`config.mk`:
```
export PLATFORM = asap7
export DESIGN_NAME = button_debounce_pair_flat
export DESIGN_NICKNAME = d
export VERILOG_FILES = /design/src/rtl/button_debounce_pair_if.sv /design/src/rtl/button_debounce_pair.sv /design/src/flat_wrapper.sv
export SDC_FILE = /design/constraint.sdc
export NUM_CORES = 1
export LEC_CHECK = 0
export BUFFER_PORTS_ARGS = -buffer_cell BUFx2_ASAP7_75t_R
export CAP_MARGIN = 40
export CELL_PAD_IN_SITES_DETAIL_PLACEMENT = 0
export CELL_PAD_IN_SITES_GLOBAL_PLACEMENT = 2
export CORE_UTILIZATION = 37
export CORNER = TC
export CTS_CLUSTER_SIZE = 12
export DETAILED_ROUTE_END_ITERATION = 10
export PLACE_DENSITY_LB_ADDON = 0.1
export SYNTH_ARGS = -nofsm -noshare
export SYNTH_HDL_FRONTEND = slang
export SYNTH_SLANG_ARGS = --single-unit
```
`constraint.sdc`:
```
# times in ps, capacitances in fF
create_clock -name clk -period 270 [get_ports clk]
set_input_delay 67.5 -clock clk [delete_from_list [all_inputs] [get_ports clk]]
set_output_delay 67.5 -clock clk [all_outputs]
set_load 1 [all_outputs]
```
`src/rtl/button_debounce_pair_if.sv`:
```
// Purpose: bundles the two raw button inputs and their conditioned outputs.
// Latency: none; this is wiring only.
// Backpressure: none; every signal is a plain level or a one-cycle pulse.
//
// Signals:
//   btn1, btn2                  raw active-low buttons (0 = pressed), asynchronous
//   btn1_db, btn2_db            debounced levels, active-low like the raw inputs
//   btn1_press, btn2_press      one-cycle pulse when the debounced level goes 1->0
//   btn1_release, btn2_release  one-cycle pulse when the debounced level goes 0->1
// Modports: master drives the raw buttons and observes the results;
//           slave is the conditioner itself.
interface button_debounce_pair_if;
  logic btn1;
  logic btn2;
  logic btn1_db;
  logic btn2_db;
  logic btn1_press;
  logic btn1_release;
  logic btn2_press;
  logic btn2_release;

  modport master (
    output btn1,
    output btn2,
    input  btn1_db,
    input  btn2_db,
    input  btn1_press,
    input  btn1_release,
    input  btn2_press,
    input  btn2_release
  );

  modport slave (
    input  btn1,
    input  btn2,
    output btn1_db,
    output btn2_db,
    output btn1_press,
    output btn1_release,
    output btn2_press,
    output btn2_release
  );
endinterface

```
`src/rtl/button_debounce_pair.sv`:
```
// Purpose: two independent push-button conditioners (sync + debounce + edge pulses).
// Latency: a clean raw edge at cycle t moves the debounced level at edge t+DEBOUNCE_CYCLES+3.
// Backpressure: none; outputs are free-running registered levels and pulses.
//
// Ports:
//   clk   system clock, single domain
//   rst   synchronous active-high reset; forces every channel to "released"
//   bus   button_debounce_pair_if.slave: raw btn1/btn2 in; *_db levels and
//         *_press / *_release one-cycle pulses out
module button_debounce_pair #(
  parameter int DEBOUNCE_CYCLES = 270000,
  parameter int CNT_W           = 19
) (
  input  logic                         clk,
  input  logic                         rst,
  button_debounce_pair_if.slave        bus
);

  // REL/WAIT_P present db=1, PRS/WAIT_R present db=0.
  typedef enum logic [1:0] {
    REL    = 2'b00,
    WAIT_P = 2'b01,
    PRS    = 2'b10,
    WAIT_R = 2'b11
  } state_t;

  // Last counter value before a level is accepted; the counter never
  // exceeds this, so it cannot wrap.
  localparam logic [CNT_W-1:0] CNT_MAX = CNT_W'(DEBOUNCE_CYCLES - 1);

  logic [1:0] raw;
  logic [1:0] db;
  logic [1:0] press;
  logic [1:0] rel;

  assign raw = {bus.btn2, bus.btn1};

  for (genvar g = 0; g < 2; g++) begin : g_chan
    logic             s1;
    logic             s2;
    state_t           state_q;
    state_t           state_d;
    logic [CNT_W-1:0] cnt_q;
    logic [CNT_W-1:0] cnt_d;
    logic             db_q;
    logic             db_d;
    logic             press_q;
    logic             press_d;
    logic             rel_q;
    logic             rel_d;

    // Two-flop synchroniser; resets to the released level so a held button
    // is seen as a fresh press once reset lifts.
    always_ff @(posedge clk) begin
      if (rst) begin
        s1 <= 1'b1;
        s2 <= 1'b1;
      end else begin
        s1 <= raw[g];
        s2 <= s1;
      end
    end

    always_ff @(posedge clk) begin
      if (rst) begin
        state_q <= REL;
        cnt_q   <= '0;
        db_q    <= 1'b1;
        press_q <= 1'b0;
        rel_q   <= 1'b0;
      end else begin
        state_q <= state_d;
        cnt_q   <= cnt_d;
        db_q    <= db_d;
        press_q <= press_d;
        rel_q   <= rel_d;
      end
    end

    // Any reversal of s2 while waiting drops back to the settled state with
    // the counter cleared, so the full count restarts on the next change.
    always_comb begin
      state_d = state_q;
      cnt_d   = cnt_q;
      press_d = 1'b0;
      rel_d   = 1'b0;
      case (state_q)
        REL: begin
          if (!s2) begin
            state_d = WAIT_P;
            cnt_d   = '0;
          end
        end
        WAIT_P: begin
          if (s2) begin
            state_d = REL;
            cnt_d   = '0;
          end else if (cnt_q == CNT_MAX) begin
            state_d = PRS;
            press_d = 1'b1;
            cnt_d   = '0;
          end else begin
            cnt_d = cnt_q + 1'b1;
          end
        end
        PRS: begin
          if (s2) begin
            state_d = WAIT_R;
            cnt_d   = '0;
          end
        end
        WAIT_R: begin
          if (!s2) begin
            state_d = PRS;
            cnt_d   = '0;
          end else if (cnt_q == CNT_MAX) begin
            state_d = REL;
            rel_d   = 1'b1;
            cnt_d   = '0;
          end else begin
            cnt_d = cnt_q + 1'b1;
          end
        end
        default: begin
          state_d = REL;
          cnt_d   = '0;
        end
      endcase
      // The db flop follows the next state so the level and its pulse
      // change on the same edge.
      db_d = (state_d == REL) || (state_d == WAIT_P);
    end

    assign db[g]    = db_q;
    assign press[g] = press_q;
    assign rel[g]   = rel_q;
  end

  assign bus.btn1_db      = db[0];
  assign bus.btn2_db      = db[1];
  assign bus.btn1_press   = press[0];
  assign bus.btn2_press   = press[1];
  assign bus.btn1_release = rel[0];
  assign bus.btn2_release = rel[1];

endmodule

```
`src/flat_wrapper.sv`:
```
// flat-port wrapper written by rule: the top's interface ports become plain ports
module button_debounce_pair_flat 
#(
  parameter int DEBOUNCE_CYCLES = 270000,
  parameter int CNT_W           = 19
)
  (clk, rst, bus_btn1, bus_btn2, bus_btn1_db, bus_btn2_db, bus_btn1_press, bus_btn1_release, bus_btn2_press, bus_btn2_release);
  button_debounce_pair_if bus_i ();
  input  logic clk;
  input  logic rst;
  input wire logic [$bits(bus_i.btn1)-1:0] bus_btn1;
  input wire logic [$bits(bus_i.btn2)-1:0] bus_btn2;
  output wire logic [$bits(bus_i.btn1_db)-1:0] bus_btn1_db;
  output wire logic [$bits(bus_i.btn2_db)-1:0] bus_btn2_db;
  output wire logic [$bits(bus_i.btn1_press)-1:0] bus_btn1_press;
  output wire logic [$bits(bus_i.btn1_release)-1:0] bus_btn1_release;
  output wire logic [$bits(bus_i.btn2_press)-1:0] bus_btn2_press;
  output wire logic [$bits(bus_i.btn2_release)-1:0] bus_btn2_release;
  assign bus_i.btn1 = bus_btn1;
  assign bus_i.btn2 = bus_btn2;
  assign bus_btn1_db = bus_i.btn1_db;
  assign bus_btn2_db = bus_i.btn2_db;
  assign bus_btn1_press = bus_i.btn1_press;
  assign bus_btn1_release = bus_i.btn1_release;
  assign bus_btn2_press = bus_i.btn2_press;
  assign bus_btn2_release = bus_i.btn2_release;
  button_debounce_pair #(.DEBOUNCE_CYCLES(DEBOUNCE_CYCLES), .CNT_W(CNT_W)) u_core (.clk(clk), .rst(rst), .bus(bus_i));
endmodule
```
==> impl_summary.md, run 1 <==
Run status
The flow ran to the end, but the final reports show violations. The checks that failed: negative setup slack.

Min path
The path class of the tightest hold or removal check is in -> reg.

Finish
From synthesis to final layout, the design area changed by 24.85%. The number of antenna diodes in the final layout is 0. The number of filler cells placed in the layout is between 500 and 600.

The count of nets after finishing is 415. Measured on the finished design, the core utilization comes to 47.64%. The fraction of layout instances using a drive strength above 1 is 41.75%.

Worst setup path
The required time of the critical path is around 320 ps. The maximum fanout count along the critical path is 5. The worst setup path is of the reg -> reg kind.

The worst setup path is launched from a register. The endpoint kind of the worst setup timing path is a register. The arrival time at the worst endpoint is 343 ps. The register-to-register setup slack is -24 ps.

Synth
After synthesis, the most frequently instantiated cells are DFFHQNx1_ASAP7_75t_R, INVx1_ASAP7_75t_R, AO21x1_ASAP7_75t_R. The compound-cell area share of the yosys netlist is 21.69%. The fraction of the yosys area taken by sequential cells is 36.97%.

The main combinational cell family by area after synthesis is simple AND/OR/NAND/NOR gates. Counting flops with an async set or reset pin after synthesis yields a share of 0%. The leading area contributor after synthesis is DFFHQNx1_ASAP7_75t_R. The most used flip-flop cell after synthesis is DFFHQNx1_ASAP7_75t_R. The post-synthesis average cell area is 0.1239 sq um. Of the post-synthesis cell area, the dominant cell type holds a little under two fifths. The cell area that synthesis handed to floorplanning was 41.01 sq um. The post-synthesis share of cell area spent on xor and xnor gates is 1.955%. In the synthesized netlist, the number of instances is 331. After synthesis, the cell types taking the most area are DFFHQNx1_ASAP7_75t_R, OA21x2_ASAP7_75t_R, AO21x1_ASAP7_75t_R. When the netlist entered floorplanning its net count stood at 335. The post-synthesis simple-gate area fraction is 31.25%. Synthesis instantiated 30 different standard cells from the library. The most frequent cell after synthesis is DFFHQNx1_ASAP7_75t_R.

The number of register bits inferred by synthesis is 52. The synthesized-area fraction occupied by adder cells is 0%. For this run, the number of Yosys warnings is 1.

Clock tree
The number of sinks driven by the clock tree is 52. The worst-skew pair later-pin latency is 63 ps. Clock tree synthesis inserted a total of 5 buffers. In this run the clock root is driven by a BUFx2_ASAP7_75t_R. TritonCTS built the clock tree. The H-tree level count is 2. For this design, the CTS-stage hold fixing added 0 buffers.

The maximum count of clock buffers along a single path is 2. The clock slew seen by the registers of the worst setup and hold paths is 50 ps.

Power
The sequential share of power is between 50% and 60%. The net switching power is 90.90 uW. The clock network burns 35.9% of the power. Dividing total power by cell area gives a power density of 7585 mW/mm^2. In this run, the combinational gates consume 5.6% of the power. The static leakage is 0.05607 uW. After layout, the design draws a total of 388.4 uW. The switching fraction of total power is around a quarter.

The peak ir drop on the vdd network is 6537 uV. The internal portion of the total power is 297.4 uW.

Die
In this run the vertical extent of the chip is 12.53 microns. The die boundary width is 12.53 microns. The total area inside the core boundary comes to 107.5 sq um. The site row count is 38. The die covers 157.0 sq um. 10 I/O pins were placed. Once the floorplan was initialized, standard cells occupied 38.16% of the core.

Global route
The number of global-route vias before repair is slightly below 3000. For this run, global-route usage on M3 was measured as between 10% and 20%. The total routing usage reported by global routing is 7.045%.

The layer carrying the most global-route usage is M2. After global routing the overflow that remains totals 0. Global routing used 2.786% of the available M4 tracks. The maximum number of pins on one net before global-route repair is 18. The first global-routing pass estimated 1.389 mm of wire. The M2 routing resource usage after global routing is 17.83%.

Drt
The first-pass detailed-route iteration total is 4. Dividing the detail-routed wire length by the instance count gives between 1.5 and 2 microns. In this run, the number of DRC markers left after iteration 0 of detailed routing was 59.

Summing over every cut layer, the via total after detailed routing is 3170. The final routed wirelength across all metal layers is 847 microns. For this run, design rule violations remaining after detail routing come to 0. Dividing the detail-routed via count by the number of cells gives 6.496.

In this run the remaining antenna-violating nets after routing total 0.

Placed design
The wire-length estimate of the detail-placed layout is between 500 and 600 microns. In this run the tool buffered the top-level ports with 9 buffer cells. The final weighted congestion in routability-driven placement is 0.5400.

STA
In this run the tightest slew margin relative to its limit is between 60% and 70%. Setup violations remaining at the end of the flow were counted as 31. The number of pins with negative max-slew slack in the final report is 0. The final worst-path setup slack is -23.83 ps. For the final database, setup skew stands at 6.239 ps. Setup repair after global routing could not meet its margin everywhere. The total negative slack for setup checks is -356.1 ps. The worst hold margin is ~18 ps. The number of hold violations in the final report is 0. The minimum clock period after layout is between 200 and 300 ps. The worst path uses 108.8% of the clock period. At the pin with the least slew margin, the transition time is 96.15 ps. For this run, the top clock speed supported by timing is 3.403 GHz.

Run
The tool flagged a number of max-cap violations equal to 0.
final timing paths:
kind                                                start  cells after the start                          end
worst max register to register  u_core.g_chan[0].cnt_q[2]                      6  u_core.g_chan[0].state_q[1]
worst max-delay path            u_core.g_chan[0].cnt_q[2]                      6  u_core.g_chan[0].state_q[1]
worst min register to register        u_core.g_chan[1].s1                      1          u_core.g_chan[1].s2
worst min-delay path                             bus_btn1                      2          u_core.g_chan[0].s1
worst max-delay path: stages, from the launching register on:
cell and delay [ps]:
DFFHQNx1_ASAP7_75t_R 69, OR3x1_ASAP7_75t_R 36, OR5x1_ASAP7_75t_R 48, OR4x2_ASAP7_75t_R 53, BUFx6f_ASAP7_75t_R 26, OR3x1_ASAP7_75t_R 34, AOI21x1_ASAP7_75t_R 13
metrics by stage:
stage	instance area, sq um	instances	setup slack (ps)
after floorplan	41.13	331	-24.74
after global placement	48.52	466	-13.80
after detailed placement	48.52	466	-18.40
after CTS	50.65	486	-23.14
after global routing	51.21	488	-33.78
final	51.21	488	-23.83
repair_timing:
item,in CTS,in global routing
setup buffers,11,1
resized for setup,2,8
setup endpoints to repair,32,38
cloned,1,1
pin swaps,18,23
routing by layer:
metal	part of all wire, %	up-vias	wire length (microns)
M1	-	1340	-
M2	49	1707	413
M3	43	115	367
M4	6.5	8	55
M5	1.2	0	10
M6	0	0	0
M7	0	-	0
final cells by class:
cell class | count | area, sq um | share of cell area [%]
multi-input combinational | 221 | 22.93 | 44.79
clock inverter | 1 | 0.1021 | 0.1993
inverter | 44 | 1.939 | 3.787
clock buffer | 7 | 0.8748 | 1.708
tap | 76 | 2.216 | 4.328
timing repair buffer | 87 | 7.975 | 15.58
sequential | 52 | 15.16 | 29.61
cell families (layout without fill, tap and decap cells):
family	count (synthesis)	after routing
flops	52	52
compound gates	83	84
simple gates	132	132
xor+xnor	5	5
buf+inv	59	139
sequential cells by signal, indices dropped and copies added, names as in the netlist:
name                     count
u_core.bus.btn1_db           1
u_core.bus.btn1_press        1
u_core.bus.btn1_release      1
u_core.bus.btn2_db           1
u_core.bus.btn2_press        1
u_core.bus.btn2_release      1
u_core.g_chan.cnt_q         38
u_core.g_chan.s1             2
u_core.g_chan.s2             2
u_core.g_chan.state_q        4
power groups by stage:
stage / registers [uW] / logic [uW] / clock network, uW
after detailed placement: 238 / 21.6 / 0
final: 227 / 21.6 / 139
after global routing: 228 / 22.7 / 151
after CTS: 227 / 21.6 / 143
after floorplan: 238 / 17.1 / 0
after global placement: 238 / 21.7 / 0
layout by cell type, fill, tap and decap left out, types with 10 or more instances in the layout:
cell type / netlist / final
AND2x2_ASAP7_75t_R: 11 / 11
AND3x1_ASAP7_75t_R: 13 / 13
AND4x1_ASAP7_75t_R: 11 / 11
AO21x1_ASAP7_75t_R: 22 / 22
AO32x1_ASAP7_75t_R: 10 / 10
BUFx2_ASAP7_75t_R: 10 / 15
BUFx3_ASAP7_75t_R: 1 / 69
DFFHQNx1_ASAP7_75t_R: 52 / 52
INVx1_ASAP7_75t_R: 43 / 43
NAND2x1_ASAP7_75t_R: 11 / 11
NOR2x1_ASAP7_75t_R: 16 / 13
OA21x2_ASAP7_75t_R: 20 / 21
OR2x2_ASAP7_75t_R: 18 / 18
OR3x1_ASAP7_75t_R: 18 / 17
OR4x1_ASAP7_75t_R: 13 / 13
Note: power is estimated with default switching activity, not from simulation.
==> inputs of run 2 (changes only) <==
--- a/config.mk
+++ b/config.mk
@@ -5,6 +5,7 @@
 export SDC_FILE = /design/constraint.sdc
 export NUM_CORES = 1
 export LEC_CHECK = 0
+export ABC_AREA = 1
 export BUFFER_PORTS_ARGS = -buffer_cell BUFx2_ASAP7_75t_R
 export CAP_MARGIN = 40
 export CELL_PAD_IN_SITES_DETAIL_PLACEMENT = 0
==> impl_summary.md, run 2 <==
Run status
Result of the run: completed (was finished with violations).

Clock tree
The number of sinks driven by the clock tree is 52 (unchanged). The maximum count of clock buffers along a single path is 2 (unchanged). The H-tree level count was 2 (unchanged). The CTS tree is built (unchanged). The CTS root buffer is BUFx4_ASAP7_75t_R (was BUFx2_ASAP7_75t_R). The worst-skew pair later-pin latency was 61 ps (was 63 ps).

The CTS buffer count was 5 (unchanged). The clock slew seen by the registers of the worst setup and hold paths is 31 ps (was 50 ps).

STA
The number of setup violations in the final report is 0 (was 31). The highest achievable clock rate is 3.884 GHz (was 3.403 GHz). The final worst-path setup slack is 12.52 ps (was -23.83 ps). The final period utilization is 95.36% (was 108.8%). The actual slew at the worst max-slew pin is 83.48 ps (was 96.15 ps).

The clock skew after layout came to 4.114 ps (was 6.239 ps). Unrepaired setup endpoints after global routing: yes (unchanged). The number of hold violations in the final report is 0 (unchanged). The worst slew margin relative to its limit is 73.91% (was 69.95%). The number of pins with negative max-slew slack in the final report is 0 (unchanged).

The minimum clock period after layout was 257.5 ps (was 293.8 ps).

Power
The peak ir drop on the vdd network is 4968 uV (was 6537 uV). The static leakage was 0.04892 uW (was 0.05607 uW). The share of power burned in the clock network was 40.4% (was 35.9%).

The proportion of power drawn by combinational gates came to 4.6% (was 5.6%). The net switching power is 94.10 uW (was 90.90 uW). The cell area power density is 7752 mW/mm^2 (was 7585 mW/mm^2). The power after layout was 414.0 uW (was 388.4 uW). The switching fraction of total power is 22.73% (was 23.40%). The internal power component is 319.8 uW (was 297.4 uW). The sequential share of power is 55.0% (was 58.5%).

Synth
The net count after synthesis is 398 (was 335). Synth area leaders: DFFHQNx1_ASAP7_75t_R, NAND2x1_ASAP7_75t_R, AOI21x1_ASAP7_75t_R (was DFFHQNx1_ASAP7_75t_R, OA21x2_ASAP7_75t_R, AO21x1_ASAP7_75t_R). The number of library cell types mapped by synthesis is 28 (was 30). The most frequent cell after synthesis was NAND2x1_ASAP7_75t_R (was DFFHQNx1_ASAP7_75t_R). The proportion of register bits with asynchronous set or reset after synthesis is 0% (unchanged). The most used flip-flop cell after synthesis is DFFHQNx1_ASAP7_75t_R (unchanged). The post-synthesis average cell area is 0.1192 sq um (was 0.1239 sq um). The number of warnings printed during yosys synthesis was 1 (unchanged).

The fraction of the yosys area taken by sequential cells is 32.29% (was 36.97%). Top cells by instance count after synthesis: NAND2x1_ASAP7_75t_R, DFFHQNx1_ASAP7_75t_R, INVx1_ASAP7_75t_R (was DFFHQNx1_ASAP7_75t_R, INVx1_ASAP7_75t_R, AO21x1_ASAP7_75t_R). The count of mapped cells out of synthesis is 394 (was 331). The netlist area before placement is 46.96 sq um (was 41.01 sq um). The leading area contributor after synthesis is DFFHQNx1_ASAP7_75t_R (unchanged). The top cell type's share of synthesized area is 32.29% (was 36.97%).

The number of register bits inferred by synthesis is 52 (unchanged).

Worst setup path
The start-to-end type of the worst setup path is reg -> reg (unchanged). The longest individual stage delay on the worst path is 70 ps (was 69 ps). List of cells traversed by the critical path: NOR2x1, AND2x2, NAND2x1, NOR2x1, AOI21x1, BUFx6f, OAI21x1, AOI21x1 (was OR3x1, OR5x1, OR4x2, BUFx6f, OR3x1, AOI21x1). The maximum fanout count along the critical path is 11 (was 5). The startpoint class of the critical path is a register (unchanged). The required time of the critical path came to 320 ps (was 319 ps). The endpoint kind of the worst setup timing path is a register (unchanged).

The arrival time at the worst endpoint is 307 ps (was 343 ps). The highest-delay cell along the critical path is DFFHQNx1_ASAP7_75t_R (unchanged).

Placed design
The placed instance area came to 51.74 sq um (was 48.52 sq um). The detailed placer's ending HPWL is 623.7 microns (was 597.3 microns). The final weighted congestion in routability-driven placement is 0.4897 (was 0.5400). The minimum setup slack after placement was 5.381 ps (was -18.40 ps). The total of buffers placed on input and output ports came to 9 (unchanged).

Drt
The number of remaining DRC errors is 0 (unchanged). The final routed wirelength across all metal layers is 839 microns (was 847 microns). The detailed router's first-iteration violation count is 16 (was 59). The average routed wire per standard cell was 1.632 microns (was 1.736 microns). The via count normalized by instance count is 6.093 (was 6.496).

The first-pass detailed-route iteration total is 3 (was 4). The total via count after detailed routing is 3132 (was 3170). The number of routed nets with antenna violations is 0 (unchanged).

Finish
The final standard cell area without fillers is 53.41 sq um (was 51.21 sq um). The most common cell after layout, fill and taps aside is NAND2x1_ASAP7_75t_R (was BUFx3_ASAP7_75t_R). The fraction of layout instances using a drive strength above 1 came to 21.30% (was 41.75%). The number of inserted diodes is 0 (unchanged). The relative area change from synthesis to final layout was 13.72% (was 24.85%). The largest register by flop count is u_core.g_chan.cnt_q (unchanged). Largest registers: u_core.g_chan.cnt_q (38), u_core.g_chan.state_q (4) (unchanged). The number of flip-flops in the largest register is 38 (unchanged). Most frequent cells in the layout: NAND2x1_ASAP7_75t_R, INVx1_ASAP7_75t_R, DFFHQNx1_ASAP7_75t_R (was BUFx3_ASAP7_75t_R, DFFHQNx1_ASAP7_75t_R, INVx1_ASAP7_75t_R). The core occupancy in the finished layout is 42.95% (was 47.64%). The count of nets after finishing came to 435 (was 415).

Die
The I/O pin total is 10 (unchanged). The area enclosed by the die boundary is 176.0 sq um (was 157.0 sq um). The placeable core region was 124.3 sq um (was 107.5 sq um). The die boundary width is 13.27 microns (was 12.53 microns). The site row count is 41 (was 38). The initial cell density of the core is 37.77% (was 38.16%). The vertical die dimension is 13.27 microns (was 12.53 microns).

Global route
The maximum number of pins on one net before global-route repair came to 32 (was 18). The number of global-route vias before repair came to 3010 (was 2982). The final global-route overflow total is 0 (unchanged). The total routing usage reported by global routing is 6.174% (was 7.045%).

The first-pass GRT wire length was 1.398 mm (was 1.389 mm).

Run
The number of max-cap violations is 0 (unchanged).

Min path
The type of the worst min-delay path is in -> reg (unchanged).
## run 2: cell families (layout without fill, tap and decap cells)
family	after synthesis	after routing	synth area share (%)
and+or+nand+nor	191	191	39.15
AOI/OAI and AO/OA	74	74	17.57
buffers and inverters	66	104	7.203
DFF	52	52	32.29
xor gates and xnor gates	11	11	3.788
## run 2: worst max-delay path, delay by kind of cell (launching register included)
family | cells | cell delay (ps)
AOI/OAI and AO/OA | 3 | 55
DFF | 1 | 70
buffers and inverters | 1 | 32
and+or+nand+nor | 4 | 85
## run 2: stage by stage
step,TNS (ps),cells,hold WS (ps)
finish,0,514,25.10
global route,-1.901,514,20.10
CTS,0,511,22.75
detailed placement,0,503,46.33
global placement,0,503,46.89
floorplan,0,394,45.68
## run 2: cell type report
type,instances,area [sq um]
Fill cell,650,70.93
Timing Repair Buffer,39,3.514
Inverter,57,2.581
Clock inverter,1,0.07290
Clock buffer,7,1.152
Tap cell,82,2.391
Sequential cell,52,15.16
Multi-Input combinational cell,276,28.53
## run 2: power groups by stage
stage | combinational (uW) | clock, uW | sequential, uW
finish | 18.9 | 167 | 228
detailed placement | 19.2 | 0 | 238
global route | 20.1 | 179 | 228
CTS | 19.2 | 172 | 228
floorplan | 15.0 | 0 | 238
global placement | 19.2 | 0 | 238
## run 2: final timing paths
check	startpoint	end	slack, ps	cells after the start
worst min register to register	u_core.g_chan[0].s1	u_core.g_chan[0].s2	45	1
worst max register to register	u_core.g_chan[1].cnt_q[10]	u_core.g_chan[1].cnt_q[14]	13	8
worst min-delay path	bus_btn1	u_core.g_chan[0].s1	25	2
worst max-delay path	u_core.g_chan[1].cnt_q[10]	u_core.g_chan[1].cnt_q[14]	13	8
## run 2: layer usage
metal  track usage (%)  up-vias  routed length (microns)  share of wire, %
M1                   -     1332                        -                 -
M2               15.93     1711                      415                49
M3               11.17       79                      374                45
M4               1.394       10                       35               4.2
M5               1.795        0                       14               1.7
M6                   0        0                        0                 0
M7                   0        -                        0                 0
## run 2: what timing repair did
action	in CTS	in global routing
endpoints found under the hold margin	0	0
endpoints found under the setup margin	0	11
resized for setup	0	3
hold buffers	0	0
setup buffers	0	3
==> inputs of run 3 (changes only) <==
--- a/config.mk
+++ b/config.mk
@@ -12,9 +12,10 @@
 export CELL_PAD_IN_SITES_GLOBAL_PLACEMENT = 2
 export CORE_UTILIZATION = 37
 export CORNER = TC
-export CTS_CLUSTER_SIZE = 12
+export CTS_CLUSTER_SIZE = 24
 export DETAILED_ROUTE_END_ITERATION = 10
 export PLACE_DENSITY_LB_ADDON = 0.1
+export RECOVER_POWER = 100
 export SYNTH_ARGS = -nofsm -noshare
 export SYNTH_HDL_FRONTEND = slang
 export SYNTH_SLANG_ARGS = --single-unit
==> impl_summary.md, run 3 (same netlist as run 2, synthesis figures left out) <==
Run status
Result of the run: completed (unchanged).

STA
The actual slew at the worst max-slew pin is 83.48 ps (about the same). The number of pins with negative max-slew slack in the final report is 0 (unchanged). The number of hold violations in the final report is 0 (unchanged). The worst hold margin is 25.10 ps (unchanged). The final period utilization came to 96.25% (was 95.36%). Unrepaired setup endpoints after global routing: yes (unchanged).

The minimum clock period after layout is 259.9 ps (was 257.5 ps). The number of setup violations in the final report came to 0 (unchanged). The clock skew after layout is 4.114 ps (unchanged). The worst slew margin relative to its limit is 73.91% (about the same).

The highest achievable clock rate is 3.848 GHz (was 3.884 GHz).

Global route
The number of global-route vias before repair is 3010 (unchanged). The total routing usage reported by global routing is 6.174% (unchanged). The first-pass GRT wire length is 1.398 mm (unchanged).

The maximum number of pins on one net before global-route repair is 32 (unchanged). The final global-route overflow total came to 0 (unchanged).

Drt
The number of remaining DRC errors is 0 (unchanged). The first-pass detailed-route iteration total was 3 (unchanged). The top metal layer carrying routed signals is M5 (unchanged).

The M4 layer wire length in the routed design is 35 microns (unchanged). The M2 wire length is 415 microns (unchanged). The final routed wirelength across all metal layers came to 839 microns (unchanged). The detailed router's first-iteration violation count is 16 (unchanged). The number of routed nets with antenna violations is 0 (unchanged). The total length of routed M3 wires is 374 microns (unchanged).

The total via count after detailed routing is 3132 (unchanged). The average routed wire per standard cell came to 1.632 microns (unchanged). The via count normalized by instance count was 6.093 (unchanged).

Finish
The number of inserted diodes is 0 (unchanged). The fraction of layout instances using a drive strength above 1 came to 21.30% (unchanged). The final standard cell area without fillers is 53.33 sq um (was 53.41 sq um).

The core occupancy in the finished layout was 42.89% (was 42.95%). The most common cell after layout, fill and taps aside is NAND2x1_ASAP7_75t_R (unchanged). The number of filler cells placed in the layout is 654 (was 650). Largest registers: u_core.g_chan.cnt_q (38), u_core.g_chan.state_q (4) (unchanged).

The largest register by flop count is u_core.g_chan.cnt_q (unchanged). Most frequent cells in the layout: NAND2x1_ASAP7_75t_R, INVx1_ASAP7_75t_R, DFFHQNx1_ASAP7_75t_R (unchanged). The final instance count without filler cells is 514 (unchanged). The number of flip-flops in the largest register came to 38 (unchanged). The count of nets after finishing is 435 (unchanged). The relative area change from synthesis to final layout was 13.57% (was 13.72%).

Min path
The type of the worst min-delay path is in -> reg (unchanged).

Die
The I/O pin total came to 10 (unchanged). The placeable core region is 124.3 sq um (unchanged). The die boundary width is 13.27 microns (unchanged). The site row count is 41 (unchanged).

The vertical die dimension was 13.27 microns (unchanged). The initial cell density of the core is 37.77% (unchanged). The area enclosed by the die boundary was 176.0 sq um (unchanged).

Placed design
The final weighted congestion in routability-driven placement is 0.4897 (unchanged). The placed instance area came to 51.74 sq um (unchanged). The cell count after placement is 503 (unchanged).

The total of buffers placed on input and output ports is 9 (unchanged). The detailed placer's ending HPWL came to 623.7 microns (unchanged).

Power
The power after layout is 413.9 uW (was 414.0 uW). The peak ir drop on the vdd network is 4968 uV (unchanged). The static leakage is 0.04861 uW (was 0.04892 uW). The cell area power density is 7761 mW/mm^2 (was 7752 mW/mm^2).

Worst setup path
The arrival time at the worst endpoint is 307 ps (about the same). The required time of the critical path is 317 ps (was 320 ps). The endpoint kind of the worst setup timing path is a register (unchanged). The start-to-end type of the worst setup path is reg -> reg (unchanged). The maximum fanout count along the critical path came to 18 (was 11).

The startpoint class of the critical path is a register (unchanged).

Clock tree
The CTS tree was built (unchanged). The maximum count of clock buffers along a single path came to 2 (unchanged). The CTS root buffer is BUFx4_ASAP7_75t_R (unchanged). The H-tree level count is 2 (unchanged). The CTS buffer count is 5 (unchanged). The hold buffer count at CTS is 0 (unchanged). The clock slew seen by the registers of the worst setup and hold paths is 31 ps (about the same). The number of sinks driven by the clock tree was 52 (unchanged). The worst-skew pair later-pin latency came to 61 ps (about the same).

Run
The number of max-cap violations was 0 (unchanged).
## run 3: critical path, cell delays in order, from the launching register on
cell and delay, ps:
DFFHQNx1_ASAP7_75t_R 73, NOR2x2_ASAP7_75t_R 24, NAND2x2_ASAP7_75t_R 24, BUFx2_ASAP7_75t_R 27, NOR2x2_ASAP7_75t_R 12, AOI21x1_ASAP7_75t_R 16
BUFx10_ASAP7_75t_R 30, OAI21x1_ASAP7_75t_R 17, AOI21x1_ASAP7_75t_R 13
## run 3: through the flow
stage | worst slack, ps | TNS [ps]
global placement | 7.331 | 0
floorplan | 0.4859 | 0
global route | -1.339 | -3.099
detailed placement | 5.381 | 0
CTS | 2.411 | 0
finish | 10.13 | 0
## run 3: timing repair
item	4_1_cts	5_1_grt
resized for setup	0	3
setup buffers	0	3
setup endpoints to repair	0	11
## run 3: routing by layer
layer  vias to the layer above  global-route usage (%)
M1                        1332                       -
M2                        1711                   15.93
M3                          79                   11.17
M4                          10                   1.394
M5                           0                   1.795
M6                           0                       0
M7                           -                       0
## run 3: path summary, 6_finish.rpt
kind / from / to / slack [ps] / cells after the start
setup / recovery: u_core.g_chan[0].cnt_q[0] / u_core.g_chan[0].cnt_q[18] / 10 / 8
hold / removal: bus_btn1 / u_core.g_chan[0].s1 / 25 / 2
setup reg to reg: u_core.g_chan[0].cnt_q[0] / u_core.g_chan[0].cnt_q[18] / 10 / 8
hold reg to reg: u_core.g_chan[0].s1 / u_core.g_chan[0].s2 / 45 / 1
## run 3: where the power goes
part           internal, uW  switching, uW
registers               227          0.923
clock network          87.6           79.6
logic                  5.28           13.5
## run 3: area by class of cell
| cell class | count | area, sq um | share of cell area [%] |
|---|---|---|---|
| clock buffer | 7 | 1.152 | 2.160 |
| sequential | 52 | 15.16 | 28.43 |
| multi-input combinational | 276 | 28.53 | 53.50 |
| clock inverter | 1 | 0.07290 | 0.1367 |
| tap | 82 | 2.391 | 4.483 |
| timing repair buffer | 39 | 3.441 | 6.452 |
| inverter | 57 | 2.581 | 4.839 |
